**src/rtl/approx_mult_pipe.sv**
```systemverilog
// approx_mult_pipe: parametrised 3-stage approximate unsigned multiplier.
// Upper multiplier bits x[W-1:L] multiply exactly. The low L partial-product
// rows are OR-merged in pairs and truncated below column weight TRUNC.
// Each transaction can request an exact product instead.
// Optional error statistics: define APPROX_MULT_ERR_STAT_EN.
module approx_mult_pipe #(
  parameter int W     = 8,
  parameter int L     = 4,
  parameter int TRUNC = 6,
  parameter int ACC_W = 32
) (
  input  logic             clk,
  input  logic             rst_n,
  input  logic             in_valid,
  output logic             in_ready,
  input  logic [W-1:0]     x,
  input  logic [W-1:0]     y,
  input  logic             exact,
  output logic             out_valid,
  input  logic             out_ready,
  output logic [2*W-1:0]   z,
  output logic             z_exact
`ifdef APPROX_MULT_ERR_STAT_EN
  ,
  input  logic             err_clr,
  output logic [ACC_W-1:0] err_sum,
  output logic [ACC_W-1:0] op_cnt
`endif
);

  localparam int PW  = 2 * W;
  localparam int NPV = (W + 1) / 2;
  // Columns below TRUNC are dropped from every merged pair.
  localparam logic [PW-1:0] KEEP_MASK = {PW{1'b1}} << TRUNC;

  logic          adv;

  logic          s1Valid_q;
  logic [W-1:0]  s1X_q;
  logic [W-1:0]  s1Y_q;
  logic          s1Exact_q;

  logic          s2Valid_q;
  logic [PW-1:0] s2Hi_q;
  logic [PW-1:0] s2Low_q;
  logic          s2Exact_q;

  logic          s3Valid_q;
  logic [PW-1:0] s3Z_q;
  logic          s3Exact_q;

  logic [PW-1:0] row_d;
  logic [PW-1:0] hi_d;
  logic [PW-1:0] exLow_d;
  logic [PW-1:0] apxLow_d;
  logic [PW-1:0] pv_d [NPV];

  // The whole pipe moves together whenever the output slot is free or draining.
  assign adv      = out_ready | ~s3Valid_q;
  assign in_ready = adv;

  // Partial-product rows from the S1 operands: exact high part, exact low part,
  // and the OR-merged, truncated approximation of the low part.
  always_comb begin
    row_d    = '0;
    hi_d     = '0;
    exLow_d  = '0;
    apxLow_d = '0;
    for (int k = 0; k < NPV; k++) pv_d[k] = '0;
    for (int i = 0; i < W; i++) begin
      row_d = s1X_q[i] ? (PW'(s1Y_q) << i) : '0;
      if (i < L) begin
        exLow_d     = exLow_d + row_d;
        pv_d[i / 2] = pv_d[i / 2] | row_d;
      end else begin
        hi_d = hi_d + row_d;
      end
    end
    for (int k = 0; k < NPV; k++) begin
      apxLow_d = apxLow_d + (pv_d[k] & KEEP_MASK);
    end
  end

  // Three pipeline stages that shift together on adv and hold otherwise.
  always_ff @(posedge clk or negedge rst_n) begin
    if (!rst_n) begin
      s1Valid_q <= 1'b0;
      s1X_q     <= '0;
      s1Y_q     <= '0;
      s1Exact_q <= 1'b0;
      s2Valid_q <= 1'b0;
      s2Hi_q    <= '0;
      s2Low_q   <= '0;
      s2Exact_q <= 1'b0;
      s3Valid_q <= 1'b0;
      s3Z_q     <= '0;
      s3Exact_q <= 1'b0;
    end else if (adv) begin
      s1Valid_q <= in_valid;
      s1X_q     <= x;
      s1Y_q     <= y;
      s1Exact_q <= exact;
      s2Valid_q <= s1Valid_q;
      s2Hi_q    <= hi_d;
      s2Low_q   <= s1Exact_q ? exLow_d : apxLow_d;
      s2Exact_q <= s1Exact_q;
      s3Valid_q <= s2Valid_q;
      s3Z_q     <= s2Hi_q + s2Low_q;
      s3Exact_q <= s2Exact_q;
    end
  end

  assign out_valid = s3Valid_q;
  assign z         = s3Z_q;
  assign z_exact   = s3Exact_q;

`ifdef APPROX_MULT_ERR_STAT_EN
  localparam int SW = ((ACC_W > PW) ? ACC_W : PW) + 1;

  logic [PW-1:0]    s2Err_q;
  logic [PW-1:0]    s3Err_q;
  logic [ACC_W-1:0] errSum_q;
  logic [ACC_W-1:0] opCnt_q;
  logic [SW-1:0]    errSumExt_d;
  logic [ACC_W-1:0] errSum_d;
  logic [ACC_W-1:0] opCnt_d;

  // Error carried alongside the data; the approximation never exceeds the exact low part.
  always_ff @(posedge clk or negedge rst_n) begin
    if (!rst_n) begin
      s2Err_q <= '0;
      s3Err_q <= '0;
    end else if (adv) begin
      s2Err_q <= exLow_d - apxLow_d;
      s3Err_q <= s2Err_q;
    end
  end

  // Saturating next values for the accumulated error and operation count.
  always_comb begin
    errSumExt_d = SW'(errSum_q) + SW'(s3Err_q);
    errSum_d    = (errSumExt_d > SW'({ACC_W{1'b1}})) ? {ACC_W{1'b1}} : errSumExt_d[ACC_W-1:0];
    opCnt_d     = (opCnt_q == {ACC_W{1'b1}}) ? opCnt_q : opCnt_q + ACC_W'(1);
  end

  // Statistics update on each approximate result leaving the block; clear wins.
  always_ff @(posedge clk or negedge rst_n) begin
    if (!rst_n) begin
      errSum_q <= '0;
      opCnt_q  <= '0;
    end else if (err_clr) begin
      errSum_q <= '0;
      opCnt_q  <= '0;
    end else if (s3Valid_q && out_ready && !s3Exact_q) begin
      errSum_q <= errSum_d;
      opCnt_q  <= opCnt_d;
    end
  end

  assign err_sum = errSum_q;
  assign op_cnt  = opCnt_q;
`endif

endmodule

```
**config.mk**
```make
export PLATFORM = ihp-sg13g2
export DESIGN_NAME = approx_mult_pipe
export DESIGN_NICKNAME = d
export VERILOG_FILES = /design/src/rtl/approx_mult_pipe.sv
export SDC_FILE = /design/constraint.sdc
export NUM_CORES = 1
export LEC_CHECK = 0
export BUFFER_PORTS_ARGS = -buffer_cell sg13g2_buf_2
export CAP_MARGIN = 10
export CORE_MARGIN = 20
export CORE_UTILIZATION = 55
export CTS_BUF_LIST = sg13g2_buf_16
export DETAILED_ROUTE_END_ITERATION = 8
export PLACE_DENSITY = 0.74
export RECOVER_POWER = 100
export SYNTH_ARGS = -nofsm -noshare
export SYNTH_HDL_FRONTEND = slang
export SYNTH_SLANG_ARGS = --single-unit
```
**constraint.sdc**
```tcl
create_clock -name clk -period 5.55 [get_ports clk]
set_input_delay 0.555 -clock clk [delete_from_list [all_inputs] [get_ports clk]]
set_output_delay 0.555 -clock clk [all_outputs]
set_load 0.01 [all_outputs]
```
**ihp-sg13g2_excerpts/config.mk**
```make
# Excerpt of ihp-sg13g2/config.mk
# A value set with ?= is a default, which the design's own settings replace.
export DONT_USE_CELLS += \
sg13g2_lgcp_1 \
sg13g2_sighold \
sg13g2_slgcp_1 \
sg13g2_dfrbp_2
export IO_PLACER_V ?= Metal2
export IO_PLACER_H ?= Metal3
export MIN_ROUTING_LAYER    ?= Metal2
export MAX_ROUTING_LAYER    ?= Metal5
```
**ihp-sg13g2_excerpts/tech.lef**
```lef
# Excerpt of ihp-sg13g2/lef/sg13g2_tech.lef
LAYER Metal1
  TYPE ROUTING ;
  DIRECTION HORIZONTAL ;
  PITCH 0.42 ;
  WIDTH 0.16 ;
END Metal1
LAYER Metal2
  TYPE ROUTING ;
  DIRECTION VERTICAL ;
  PITCH 0.48 ;
  WIDTH 0.20 ;
END Metal2
LAYER Metal3
  TYPE ROUTING ;
  DIRECTION HORIZONTAL ;
  PITCH 0.42 ;
  WIDTH 0.20 ;
END Metal3
LAYER Metal4
  TYPE ROUTING ;
  DIRECTION VERTICAL ;
  PITCH 0.48 ;
  WIDTH 0.20 ;
END Metal4
LAYER Metal5
  TYPE ROUTING ;
  DIRECTION HORIZONTAL ;
  PITCH 0.42 ;
  WIDTH 0.20 ;
END Metal5
# Excerpt of ihp-sg13g2/lef/sg13g2_stdcell.lef
SITE CoreSite
  CLASS CORE ;
  SIZE 0.48 BY 3.78 ;
END CoreSite
```
**ihp-sg13g2_excerpts/setRC.tcl**
```tcl
# Excerpt of ihp-sg13g2/setRC.tcl
# kohm/um and pF/um, for estimates until the routed wires are extracted.
set_layer_rc -layer Metal2 -resistance 2.53519E-03 -capacitance 1.69121E-04
set_layer_rc -layer Metal3 -resistance 1.54329E-03 -capacitance 1.82832E-04
set_layer_rc -layer Metal4 -resistance 6.31424E-04 -capacitance 1.66454E-04
set_layer_rc -layer Metal5 -resistance 6.84051E-04 -capacitance 8.57431E-05
set_wire_rc -signal -resistance 2.07259E-03 -capacitance 1.73072E-04
set_wire_rc -clock -resistance 2.48603E-03 -capacitance 1.44812E-04
```
**ihp-sg13g2_excerpts/cells.lib**
```liberty
/* Parts of the Liberty data used for synthesis and timing (excerpt, values as in the source).
   Cells: for some kinds of gate, the type with the most total area after synthesis (run 1). Some
   cells of the worst setup path after synthesis (run 1) are included. Delay tables are given for
   some arcs of that path, cut to the rows and columns near its slews and loads. Of an arc's
   conditions, only those that set its delay on the path are kept. Everything else is left out. */
/* ihp-sg13g2/lib/sg13g2_stdcell_typ_1p20V_25C.lib */
library (sg13g2_stdcell_typ_1p20V_25C) {
  delay_model : table_lookup;
  capacitive_load_unit (1,pf);
  leakage_power_unit : "1pW";
  time_unit : "1ns";
  voltage_unit : "1V";
  nom_temperature : 25;
  nom_voltage : 1.2;
  operating_conditions (sg13g2_stdcell_typ_1p20V_25C) {
    process : 1;
    temperature : 25;
    voltage : 1.2;
  }
  lu_table_template (TIMING_DELAY_7x7ds1) {
    variable_1 : input_net_transition;
    variable_2 : total_output_net_capacitance;
  }
  cell (sg13g2_a21o_1) {
    area : 12.7008;
    pin (X) {
      direction : "output";
      function : "((A1*A2)+B1)";
      timing () {
        related_pin : "A2";
        timing_sense : positive_unate;
        timing_type : combinational;
        when : "!B1";
        cell_fall (TIMING_DELAY_7x7ds1) {
          index_1 ("0.0186, 0.0966, 0.174");
          index_2 ("0.001, 0.0234");
          values ( \
            "0.100553, 0.165033", \
            "0.131804, 0.196942", \
            "0.153553, 0.220067" \
          );
        }
      }
    }
    pin (A1) {
      direction : "input";
      capacitance : 0.00271758;
    }
    pin (A2) {
      direction : "input";
      capacitance : 0.00280734;
    }
    pin (B1) {
      direction : "input";
      capacitance : 0.00263163;
    }
  }
  cell (sg13g2_and4_2) {
    area : 16.3296;
    pin (X) {
      direction : "output";
      function : "(A*B*C*D)";
      timing () {
        related_pin : "B";
        timing_sense : positive_unate;
        timing_type : combinational;
        cell_rise (TIMING_DELAY_7x7ds1) {
          index_1 ("0.0186, 0.0966");
          index_2 ("0.001, 0.0468, 0.078");
          values ( \
            "0.155848, 0.25536, 0.30266", \
            "0.186775, 0.286222, 0.333966" \
          );
        }
      }
    }
    pin (A) {
      direction : "input";
      capacitance : 0.00237367;
    }
    pin (B) {
      direction : "input";
      capacitance : 0.00249258;
    }
    pin (C) {
      direction : "input";
      capacitance : 0.00249039;
    }
    pin (D) {
      direction : "input";
      capacitance : 0.0024971;
    }
  }
  cell (sg13g2_buf_16) {
    area : 45.36;
    pin (X) {
      direction : "output";
      function : "A";
      timing () {
        related_pin : "A";
        timing_sense : positive_unate;
        timing_type : combinational;
        cell_rise (TIMING_DELAY_7x7ds1) {
          index_1 ("0.0186, 0.0966");
          index_2 ("0.001, 0.3744");
          values ( \
            "0.0559696, 0.129942", \
            "0.09361, 0.168776" \
          );
        }
      }
    }
    pin (A) {
      direction : "input";
      capacitance : 0.0170499;
    }
  }
  cell (sg13g2_dfrbpq_1) {
    area : 48.9888;
    cell_leakage_power : 510.516;
    pin (Q) {
      direction : "output";
      function : "IQ";
      timing () {
        related_pin : "CLK";
        timing_sense : non_unate;
        timing_type : rising_edge;
        cell_rise (TIMING_DELAY_7x7ds1) {
          index_1 ("0.0186, 0.0966");
          index_2 ("0.001, 0.0234");
          values ( \
            "0.156312, 0.221556", \
            "0.193883, 0.259702" \
          );
        }
      }
    }
    pin (CLK) {
      direction : "input";
      capacitance : 0.00276968;
    }
    pin (D) {
      direction : "input";
      capacitance : 0.00141962;
    }
    pin (RESET_B) {
      direction : "input";
      capacitance : 0.00508666;
    }
    ff (IQ,IQN) {
      clear : "RESET_B'";
      clocked_on : "CLK";
      next_state : "D";
    }
  }
  cell (sg13g2_nand2_1) {
    area : 7.2576;
    cell_leakage_power : 81.2456;
    pin (Y) {
      direction : "output";
      function : "!(A*B)";
    }
    pin (A) {
      direction : "input";
      capacitance : 0.00288593;
    }
    pin (B) {
      direction : "input";
      capacitance : 0.00297812;
    }
  }
  cell (sg13g2_o21ai_1) {
    area : 9.072;
    pin (Y) {
      direction : "output";
      function : "!((A1+A2)*B1)";
      timing () {
        related_pin : "A2";
        timing_sense : negative_unate;
        timing_type : combinational;
        cell_fall (TIMING_DELAY_7x7ds1) {
          index_1 ("0.0186, 0.0966, 0.174");
          index_2 ("0.001, 0.0234, 0.039");
          values ( \
            "0.0393224, 0.133673, 0.19786", \
            "0.0625656, 0.168741, 0.233757", \
            "0.0752713, 0.197652, 0.26575" \
          );
        }
      }
    }
    pin (A1) {
      direction : "input";
      capacitance : 0.00337155;
    }
    pin (A2) {
      direction : "input";
      capacitance : 0.0033406;
    }
    pin (B1) {
      direction : "input";
      capacitance : 0.00320963;
    }
  }
  cell (sg13g2_or4_1) {
    area : 14.5152;
    pin (X) {
      direction : "output";
      function : "(A+B+C+D)";
      timing () {
        related_pin : "B";
        timing_sense : positive_unate;
        timing_type : combinational;
        cell_fall (TIMING_DELAY_7x7ds1) {
          index_1 ("0.0186, 0.0966");
          index_2 ("0.001, 0.0234");
          values ( \
            "0.181325, 0.268258", \
            "0.207851, 0.294941" \
          );
        }
      }
    }
    pin (A) {
      direction : "input";
      capacitance : 0.00258785;
    }
    pin (B) {
      direction : "input";
      capacitance : 0.00249715;
    }
    pin (C) {
      direction : "input";
      capacitance : 0.00246439;
    }
    pin (D) {
      direction : "input";
      capacitance : 0.00238229;
    }
  }
  cell (sg13g2_xnor2_1) {
    area : 14.5152;
    cell_leakage_power : 194.767;
    pin (Y) {
      direction : "output";
      function : "!(A^B)";
      timing () {
        related_pin : "B";
        timing_sense : non_unate;
        timing_type : combinational;
        cell_rise (TIMING_DELAY_7x7ds1) {
          index_1 ("0.0966, 0.174, 0.3294");
          index_2 ("0.001, 0.0234");
          values ( \
            "0.0754391, 0.216223", \
            "0.0931871, 0.250497", \
            "0.117208, 0.310498" \
          );
        }
      }
    }
    pin (A) {
      direction : "input";
      capacitance : 0.00562179;
    }
    pin (B) {
      direction : "input";
      capacitance : 0.00508831;
    }
  }
}
```
## Use of the excerpt's cells after synthesis (run 1)

Cells by type:

| cell | count | total area (µm²) |
|---|---|---|
| dfrbpq_1 | 62 | 3037.3 |
| xnor2_1 | 73 | 1059.6 |
| nand2_1 | 129 | 936.2 |
| o21ai_1 | 78 | 707.6 |
| a21o_1 | 13 | 165.1 |
| buf_16 | 2 | 90.7 |
| or4_1 | 2 | 29.0 |
| and4_2 | 1 | 16.3 |
| other types (27) | 364 | 3693.5 |
| all cells | 724 | 9735.4 |

## Cell delays on the worst setup path before layout (run 1)

OpenSTA, ideal clock, no wires.

| start of the path | value |
|---|---|
| path kind | register -> register |
| launch clock arrival | 0.0000 ns |

Arc by arc:

| cell | pins | transitions | slew at the input (ns) | load (pF) | cell delay (ns) |
|---|---|---|---|---|---|
| dfrbpq_1 | CLK->Q | rise->rise | 0.0000 | 0.0173 | 0.1948 |
| buf_16 | A->X | rise->rise | 0.0798 | 0.0339 | 0.0921 |
| buf_16 | A->X | rise->rise | 0.0252 | 0.0304 | 0.0650 |
| and4_2 | B->X | rise->rise | 0.0219 | 0.0154 | 0.1885 |
| nor2_2 | B->Y | rise->fall | 0.0662 | 0.0029 | 0.0348 |
| a221oi_1 | B1->Y | fall->rise | 0.0214 | 0.0051 | 0.1333 |
| xnor2_1 | B->Y | rise->rise | 0.1343 | 0.0167 | 0.1886 |
| and2_1 | A->X | rise->rise | 0.1766 | 0.0065 | 0.1373 |
| o21ai_1 | A2->Y | rise->fall | 0.0448 | 0.0025 | 0.0536 |
| or4_1 | B->X | fall->fall | 0.0384 | 0.0113 | 0.2281 |
| a21o_1 | A2->X | fall->fall | 0.0686 | 0.0085 | 0.1424 |
| a221oi_1 | B2->Y | fall->rise | 0.0439 | 0.0052 | 0.1544 |
| xor2_1 | B->X | rise->rise | 0.1352 | 0.0031 | 0.1290 |
| a21oi_1 | A2->Y | rise->fall | 0.0618 | 0.0014 | 0.0616 |

| end of the path | value |
|---|---|
| data arrival time | 1.8034 ns |
| data required time | 5.4198 ns |
| path slack | 3.6164 ns |

==> results_dict.tcl, run 1 <==
set metrics [dict create \
    place_area_mm2 0.00989 \
    route.top_layer_used "Metal4" \
    power_density_mw_per_mm2 240 \
    period_needed_ps 2670 \
    syn_inst 724 \
    holdBufCountCts 0 \
    critPathRequiredTime_ps 5620 \
    ys.flop_type "dfrbpq_1" \
    min_path_type "flop to flop" \
    setup_tns_ps 0 \
    routed_via_density 6.47 \
    n_antenna_cell 0 \
    post_cts_resized 0 \
    drc_errors 0 \
    crit_family "compound AO/OA/AOI/OAI gates" \
    synth-seq-cells 62 \
    stdcell_area_mm2 0.0106 \
    p_leak_nw 460 \
    cts_tree "done" \
    hp-start "z[9]" \
    rsz0062_at_grt "false" \
    synth_common_cells "129 x nand2_1, 78 x o21ai_1, 73 x xnor2_1, 62 x dfrbpq_1, 49 x nor2_1" \
    cts_buffers 17 \
    max_slew.worst_pin.slew_ps 435 \
    power_mw 2.55 \
    synth_most_common_cell "nand2_1" \
    cts_setup_buffers 0 \
    fin_nets 807 \
    cts_sinks 62 \
    final_antenna_net_count 0 \
    critPathKind "flop to flop" \
    dieArea_mm2 0.0299 \
    period_share_pct 48.1 \
    critPathLaunchType "flop" \
    cts_max_path_buffers 2 \
    netlist.area_leader.share_pct 31.2 \
    ir_drop_mv 2.96 \
    areaGrowthSynthToFinish_pct 9.00 \
    synth_largest_area_cell "dfrbpq_1" \
    drive_gt1_share_pct 5.47 \
    max_freq_ghz 0.374 \
    grt_start_max_net_pins 17 \
    hold_viol 0 \
    rows 34 \
    syn_nets 745 \
    status "finished, violations left" \
    gr-total-overflow 0 \
    route.metal3.wl_um 7410 \
    fillers 928 \
    tap_cells 0 \
    endpoint_kind "flop" \
    insertion_delay_ps 220 \
    violations "max-fanout violations" \
    fp.dieH_um 173 \
    crit_chain "buf_1 -> buf_1 -> a22oi_1 -> nand2b_1 -> a221oi_1 -> xnor2_1 -> a221oi_1 -> nor4_1 -> nor4_1 -> a21oi_1 -> o21ai_1 -> a21oi_1 -> nor3_1" \
    instances_no_fill 786 \
    r2r-start "s1Y_q[3]" \
    antenna_found_initial 0 \
    core_area_mm2 0.0170 \
    grt_pass1_wl_um 30400 \
    startpoint "s1Y_q[3]" \
    num_io_pins 40 \
    setup_violations 0 \
    drt-initial-drc-count 299 \
    cts-htree-levels 4 \
    post-dp-hpwl_um 14400 \
    yosys_warnings 1 \
    max_slew_margin_pct 82.7 \
    synth_area_leaders "dfrbpq_1 31%, xnor2_1 11%, nand2_1 9.6%" \
    worst-path-buf-inv 2 \
    cts-root-buf "buf_16" \
    crit_path_max_fanout 8 \
    final-seq-area_mm2 0.00304 \
    wl_metal2_um 10300 \
    seq_area_frac_synth_pct 31.2 \
    syn_area_mm2 0.00974 \
    syn_avg_cell_area_um2 13.4 \
    die_x_um 173 \
    slew_viol_final 0 \
    dr.pass1.iters 4 \
    drv_fanout 1 \
    place_congestion 0.498 \
    arrival_ps 2740 \
    port_buffers 39 \
    grtUsageTotal_pct 8.47 \
    slowest_delay_ps 400 \
    fin_skew_ps 21.0 \
    avgRoutedWirePerCell_um 23.5 \
    cp_slowest_cell "a221oi_1" \
    cap_violations 0 \
    multiInputGateArea_mm2 0.00586 \
    clkTransAtPathRegs_ps 20 \
    vias 5087 \
    grt_pass1_vias 4782 \
    synth.distinct_cells 35 \
    place_inst 767 \
    metal4_length_um 819 \
    totalWireLength_um 18500 \
    start_util_pct 57.2 \
]
==> through the flow <==
stage | hold WS, ps | setup WS (ps) | util [%]
floorplan | 262 | 3620 | -
global placement | 271 | 3180 | 58.1
detailed placement | 276 | 3050 | 58.1
CTS | 282 | 3020 | 62.7
global route | 302 | 2660 | 62.3
finish | 280 | 2880 | 62.3
==> layout make-up <==
| type | count | area share, % |
|---|---|---|
| clock buffers | 17 | 7.27 |
| inverters | 31 | 1.59 |
| multi-input cells | 574 | 55.3 |
| repair buffers | 100 | 7.16 |
| flip-flops and latches | 62 | 28.6 |
| clock inverters | 2 | 0.103 |
==> final timing paths <==
| check | to | slack (ps) | depth (start not counted) |
|---|---|---|---|
| setup / recovery | s2Low_q[10] | 2880 | 13 |
| max in group asynchronous | s1Y_q[3] | 3950 | 5 |
| hold / removal | z[9] | 280 | 2 |
| setup reg to reg | s2Low_q[10] | 2880 | 13 |
| min in group asynchronous | s1Valid_q | 650 | 1 |
| hold reg to reg | z[9] | 280 | 2 |
==> report_power, final <==
part           internal (mW)  total, mW  switching (mW)
combinational          0.440       1.01           0.573
clock                  0.442      0.610           0.168
sequential             0.830      0.927          0.0960
total                   1.71       2.55           0.837
==> flip-flops by register name, indices dropped and copies added, names as in the netlist <==
signal and cells:
out_valid 1, s1Exact_q 1, s2Hi_q 12, s1X_q 8, s2Valid_q 1, z_exact 1, s2Exact_q 1, s1Valid_q 1
s2Low_q 12, z 16, s1Y_q 8
==> logic make-up (layout without fill, tap and decap cells) <==
| kind of cell | Yosys count | in the layout | synth area share (%) |
|---|---|---|---|
| xor gates and xnor gates | 90 | 90 | 13.4 |
| muxes | 24 | 24 | 4.47 |
| AOI/OAI and AO/OA | 166 | 166 | 17.2 |
| and+or+nand+nor | 294 | 294 | 25.3 |
| DFF | 62 | 62 | 31.2 |
| buffers and inverters | 88 | 150 | 8.35 |
==> layout by cell type, fill, tap and decap left out <==
master    instances
nand2_1         129
buf_1            81
o21ai_1          78
xnor2_1          73
dfrbpq_1         62
nor2_1           49
a21oi_1          43
inv_1            33
mux2_1           24
buf_2            19
and2_1           17
nor3_1           17
xor2_1           17
a22oi_1          17
buf_16           17
nand2b_1         16
a221oi_1         15
a21o_1           13
or2_1            11
nor4_1           11
nand4_1           9
nor2b_1           8
nand3_1           6
nand2_2           5
and3_1            4
or3_1             3
nand3b_1          3
and4_1            2
or4_1             2
and4_2            1
nor2_2            1
==> routing by layer <==
layer,up-vias,track usage [%]
Metal1,2616,-
Metal2,2310,23.2
Metal3,161,12.0
Metal4,0,0
Metal5,-,0
==> worst min-delay path, stage by stage (launching register included) <==
cell,delay (ps)
dfrbpq_1,170
nand2_1,30
o21ai_1,40
Note: power is estimated with default switching activity, not from simulation.
==> run 2, diff against run 1 <==
--- a/config.mk
+++ b/config.mk
@@ -5,13 +5,14 @@
 export SDC_FILE = /design/constraint.sdc
 export NUM_CORES = 1
 export LEC_CHECK = 0
+export ABC_AREA = 1
 export BUFFER_PORTS_ARGS = -buffer_cell sg13g2_buf_2
 export CAP_MARGIN = 10
 export CORE_MARGIN = 20
 export CORE_UTILIZATION = 55
 export CTS_BUF_LIST = sg13g2_buf_16
 export DETAILED_ROUTE_END_ITERATION = 8
-export PLACE_DENSITY = 0.74
+export PLACE_DENSITY = 0.78
 export RECOVER_POWER = 100
 export SYNTH_ARGS = -nofsm -noshare
 export SYNTH_HDL_FRONTEND = slang
==> constraint.sdc (replaced) <==
create_clock -name clk -period 2.27 [get_ports clk]
set_input_delay 0.227 -clock clk [delete_from_list [all_inputs] [get_ports clk]]
set_output_delay 0.227 -clock clk [all_outputs]
set_load 0.01 [all_outputs]
==> run 2 against run 1 <==
- the flow still finishes with violations (max-fanout violations)
- clock skew about the same
- critical path type unchanged
- highest routed layer is now Metal5
- wire length down 25%
- clock power up 140%
- utilization up 2.0 points
- sequential share of layout area up 4.1 points
- synthesized cell count down 15%
- die area down 11%
- critical path depth up 14
- via count down 24%
- cell count down 13%
- combinational power up 120%
==> results_dict.tcl, run 2 <==
set metrics [dict create \
    status "finished, violations left" \
    violations "max-fanout violations" \
    hp-start "y[5]" \
    place_congestion 0.490 \
    route.metal3.wl_um 6040 \
    port_buffers 39 \
    vias 3889 \
    cp_slowest_cell "dfrbpq_1" \
    critPathLaunchType "flop" \
    r2r_end "s2Low_q[10]" \
    swShare_pct 31.6 \
    yosys_warnings 1 \
    ys.flop_type "dfrbpq_1" \
    worst-path-buf-inv 3 \
    holdPathEnd "s1Y_q[5]" \
    netlist.area_leader.share_pct 36.5 \
    post_cts_resized 0 \
    dr.pass1.iters 4 \
    drive_gt1_share_pct 12.2 \
    period_needed_ps 2080 \
    syn_area_mm2 0.00833 \
    tap_cells 0 \
    n_antenna_cell 0 \
    synth_area_leaders "dfrbpq_1 36%, xnor2_1 8.7%, nand2_1 8.4%" \
    wl_metal2_um 7250 \
    sequentialPowerShare_pct 37.3 \
    grt_pass1_wl_um 22600 \
    p_leak_nw 380 \
    cts-htree-levels 4 \
    syn_inst 618 \
    grt_start_max_net_pins 17 \
    gr-total-overflow 0 \
    whs_path_depth 3 \
    cts_tree "done" \
    fin_util_pct 64.4 \
    hold_viol 0 \
    synth_most_common_cell "nand2_1" \
    reg2reg_depth 27 \
    comb_power_share_pct 37.8 \
    largest_reg_flops 16 \
    drt-initial-drc-count 180 \
    seq_area_frac_synth_pct 36.5 \
    synth_largest_area_cell "dfrbpq_1" \
    max_slew_margin_pct 85.9 \
    synth.distinct_cells 26 \
    max_freq_ghz 0.481 \
    min_path_type "input pin to flop" \
    hold_ws_ps 187 \
    rows 31 \
    fp.dieH_um 163 \
    insertion_delay_ps 220 \
    r2r-start "s1Y_q[2]" \
    cts_buffers 17 \
    routed_via_density 5.66 \
    cts-root-buf "buf_16" \
    syn_avg_cell_area_um2 13.5 \
    metal4_length_um 610 \
    power_density_mw_per_mm2 640 \
    start_util_pct 57.9 \
    avgRoutedWirePerCell_um 20.3 \
    num_io_pins 40 \
    critPathRequiredTime_ps 2370 \
    setup_violations 0 \
    endpoint_kind "flop" \
    synth_common_cells "96 x nand2_1, 74 x nor2_1, 72 x inv_1, 62 x dfrbpq_1, 61 x a21oi_1" \
    slew_viol_final 0 \
    slowest_delay_ps 180 \
    areaGrowthSynthToFinish_pct 11.3 \
    r2r_slack_ps 190 \
    critPathKind "flop to flop" \
    pre_cts_ws_ps 137 \
    final_antenna_net_count 0 \
    antenna_found_initial 0 \
    fin_skew_ps 20.7 \
    ir_drop_mv 10.5 \
    crit_family "simple AND/OR/NAND/NOR gates" \
    core_area_mm2 0.0144 \
    period_share_pct 91.6 \
    crit_top_cell "nand2_2" \
    drv_fanout 1 \
    worst_slack_ps 191 \
    dieArea_mm2 0.0266 \
    p_int_mw 4.06 \
    syn_nets 639 \
    max_slew.worst_pin.slew_ps 354 \
    mostFrequentLayoutCells "96 x nand2_1, 74 x inv_1, 74 x nor2_1" \
    fillers 746 \
    cts_sinks 62 \
    power_mw 5.93 \
    arrival_ps 2180 \
    instances_no_fill 687 \
    p_sw_mw 1.87 \
    setup_tns_ps 0 \
    cap_violations 0 \
    place_inst 664 \
    synth-seq-cells 62 \
    grt_pass1_vias 3993 \
    post-dp-hpwl_um 11000 \
    grtUsageTotal_pct 7.31 \
    stdcell_area_mm2 0.00927 \
    crit_path_max_fanout 8 \
    die_x_um 163 \
    place_area_mm2 0.00849 \
    drc_errors 0 \
    pwr-share-clk_pct 24.9 \
    clkTransAtPathRegs_ps 20 \
    fin_nets 708 \
    cts_max_path_buffers 2 \
    totalWireLength_um 13900 \
    final_common_cell "nand2_1" \
]
-- run 2: what timing repair did --
item                                    4_1_cts  5_1_grt
hold buffers                                  0        0
endpoints found under the hold margin         0        0
endpoints found under the setup margin        0        2
setup buffers                                 0        4
-- run 2: worst max-delay path by stage --
stage / start / to / slack [ps] / cells past startpoint
floorplan: s1X_q[0] / s2Low_q[10] / 470 / 22
global placement: s1Y_q[2] / s2Low_q[10] / 240 / 24
detailed placement: s1Y_q[2] / s2Low_q[10] / 140 / 24
CTS: s1Y_q[2] / s2Low_q[10] / 120 / 24
global route: s1Y_q[4] / s2Low_q[10] / -10 / 28
finish: s1Y_q[2] / s2Low_q[10] / 190 / 27
-- run 2: cell families (layout without fill, tap and decap cells) --
kind of cell              count (synthesis)  in the layout  share of synthesized area [%]
AOI/OAI and AO/OA                       111            111                           12.5
xor gates and xnor gates                 74             74                           12.9
buffers and inverters                   102            171                           10.3
DFF                                      62             62                           36.5
muxes                                    11             11                           2.40
and+or+nand+nor                         258            258                           25.5
-- run 2: power by group through the flow --
stage	sequential [mW]	combinational, mW	clock [mW]
after global placement	2.22	2.18	0
after global routing	2.25	2.50	1.54
after detailed placement	2.23	2.25	0
final	2.21	2.24	1.48
after floorplan	2.18	1.88	0
after CTS	2.22	2.27	1.49
-- run 2: tightest hold or removal path, cell delays in order --
cell,delay (ps)
buf_2,50
nor2_1,30
a21oi_1,40
-- run 2: metal layers --
metal	vias up	share of wire [%]	track usage, %
Metal1	2120	-	-
Metal2	1678	52	18.2
Metal3	88	43	11.8
Metal4	3	4.4	0
Metal5	-	0.18	0
-- run 2: layout make-up --
type	instances	area, um2	area share (%)
Multi-Input combinational cell	454	4440	47.9
Sequential cell	62	3040	32.8
Clock buffer	17	771	8.32
Timing Repair Buffer	77	601	6.48
Inverter	75	414	4.46
Clock inverter	2	10.9	0.117
==> run 3, diff against run 2 <==
--- a/config.mk
+++ b/config.mk
@@ -10,7 +10,6 @@
 export CAP_MARGIN = 10
 export CORE_MARGIN = 20
 export CORE_UTILIZATION = 55
-export CTS_BUF_LIST = sg13g2_buf_16
 export DETAILED_ROUTE_END_ITERATION = 8
 export PLACE_DENSITY = 0.78
 export RECOVER_POWER = 100
==> run 3 against run 2 <==
- the flow still finishes with violations (max-fanout violations)
- cell count stayed put
- clock power fell by 43%
- sequential share of layout area up 1.4 points
- global-route usage is 0.13 points lower
- maximum frequency rose by 2.6%
- count of clock-buffer cells in the layout unchanged
- critical path depth shrank 6
- largest cell class unchanged
- highest routed layer unchanged
==> results_dict.tcl, run 3 (synthesis gave the netlist of run 2 again) <==
set metrics [dict create \
    cts_tree "done" \
    vias 3854 \
    avgRoutedWirePerCell_um 19.7 \
    place_inst 664 \
    critPathRequiredTime_ps 2480 \
    fillers 782 \
    insertion_delay_ps 330 \
    slew_viol_final 0 \
    largest_reg_flops 16 \
    final_common_cell "nand2_1" \
    critPathLaunchType "flop" \
    mostFrequentLayoutCells "97 x nand2_1, 74 x inv_1, 74 x nor2_1" \
    p_leak_nw 390 \
    crit_family "simple AND/OR/NAND/NOR gates" \
    start_util_pct 57.9 \
    hold_ws_ps 74.1 \
    totalWireLength_um 13500 \
    max_freq_ghz 0.494 \
    tap_cells 0 \
    crit_chain "buf_1 -> nand2_1 -> inv_1 -> a22oi_1 -> xnor2_1 -> xor2_1 -> nand2_1 -> o21ai_1 -> nand2_2 -> nand2_2 -> nand2_2 -> nand2_2 -> nand2_2 -> nand2_2 -> nand2_2 -> nand2_2 -> nand2_2 -> nand2_2 -> nand2_2 -> nand3_1 -> nand2_1" \
    drt-initial-drc-count 157 \
    stdcell_area_mm2 0.00889 \
    period_needed_ps 2030 \
    drv_fanout 1 \
    setup_violations 0 \
    route.metal3.wl_um 5970 \
    areaGrowthSynthToFinish_pct 6.75 \
    fp.dieH_um 163 \
    wl_metal2_um 7010 \
    min_path_type "input pin to flop" \
    max_slew_margin_pct 86.3 \
    arrival_ps 2240 \
    die_x_um 163 \
    hold_viol 0 \
    routed_via_density 5.61 \
    core_area_mm2 0.0144 \
    slowest_delay_ps 230 \
    final-seq-area_mm2 0.00304 \
    multiInputGateArea_mm2 0.00443 \
    num_io_pins 40 \
    cts_sinks 62 \
    antenna_found_initial 0 \
    gr-total-overflow 0 \
    setup_tns_ps 0 \
    grt_pass1_wl_um 22200 \
    port_buffers 39 \
    fin_skew_ps 5.73 \
    rsz0062_at_grt "false" \
    post-dp-hpwl_um 11000 \
    power_density_mw_per_mm2 593 \
    crit_top_cell "nand2_2" \
    max_slew.worst_pin.slew_ps 343 \
    instances_no_fill 687 \
    cap_violations 0 \
    grt_pass1_vias 3969 \
    status "finished, violations left" \
    cts_max_path_buffers 2 \
    fin_nets 708 \
    rows 31 \
    metal4_length_um 529 \
    clkTransAtPathRegs_ps 30 \
    cts-root-buf "buf_4" \
    endpoint_kind "flop" \
    grt_start_max_net_pins 17 \
    period_share_pct 89.2 \
    dr.pass1.iters 4 \
    drc_errors 0 \
    final_antenna_net_count 0 \
    crit_path_max_fanout 5 \
    power_mw 5.28 \
    critPathKind "flop to flop" \
    dieArea_mm2 0.0266 \
    violations "max-fanout violations" \
    place_congestion 0.490 \
    ir_drop_mv 7.76 \
    worst-path-buf-inv 2 \
    cp_slowest_cell "dfrbpq_1" \
    cts_buffers 17 \
    place_area_mm2 0.00849 \
    drive_gt1_share_pct 12.5 \
    grtUsageTotal_pct 7.19 \
    cts-htree-levels 4 \
    n_antenna_cell 0 \
]
-- run 3: final cells by class --
class / instances / share of cell area (%)
timing repair buffer: 77 / 6.79
clock buffer: 17 / 4.41
sequential: 62 / 34.2
inverter: 75 / 4.65
multi-input combinational: 454 / 49.8
clock inverter: 2 / 0.122
-- run 3: routing by layer --
metal	up-vias	GRT usage (%)	part of all wire (%)
Metal1	2127	-	-
Metal5	-	0	0.11
Metal2	1656	17.8	52
Metal4	3	0	3.9
Metal3	68	11.7	44
-- run 3: worst paths after layout --
kind	cells after the start	from	end	slack, ps
min reg2reg	2	z[4]	z[4]	300
min	3	exact	s1Exact_q	70
max	21	s1X_q[4]	s2Hi_q[14]	240
min in group asynchronous	1	rst_n	s2Exact_q	190
max reg2reg	21	s1X_q[4]	s2Hi_q[14]	240
max in group asynchronous	3	rst_n	z[9]	1550
-- run 3: power breakdown --
| group | internal [mW] | switching [mW] | total (mW) |
|---|---|---|---|
| registers | 2.02 | 0.188 | 2.21 |
| logic | 0.957 | 1.27 | 2.23 |
| clock network | 0.532 | 0.306 | 0.838 |
-- run 3: worst register-to-register path: cells and delay by family (launching register included) --
kind            cells  stage delay, ps
xor+xnor            2             290
simple gates       15             910
compound gates      2             270
flops               1             230
buf+inv             2             220
-- run 3: repair_timing --
item | CTS | global route
hold buffers | 0 | 0
setup buffers | 0 | 4
gates resized for setup | 0 | 3
endpoints found under the setup margin | 0 | 3
-- run 3: metrics by stage --
stage,setup WS (ps),util (%)
2_1_floorplan,468,-
3_3_place_gp,244,58.9
3_5_place_dp,137,58.9
4_1_cts,102,61.7
5_1_grt,23.3,61.8
6_report,244,61.8
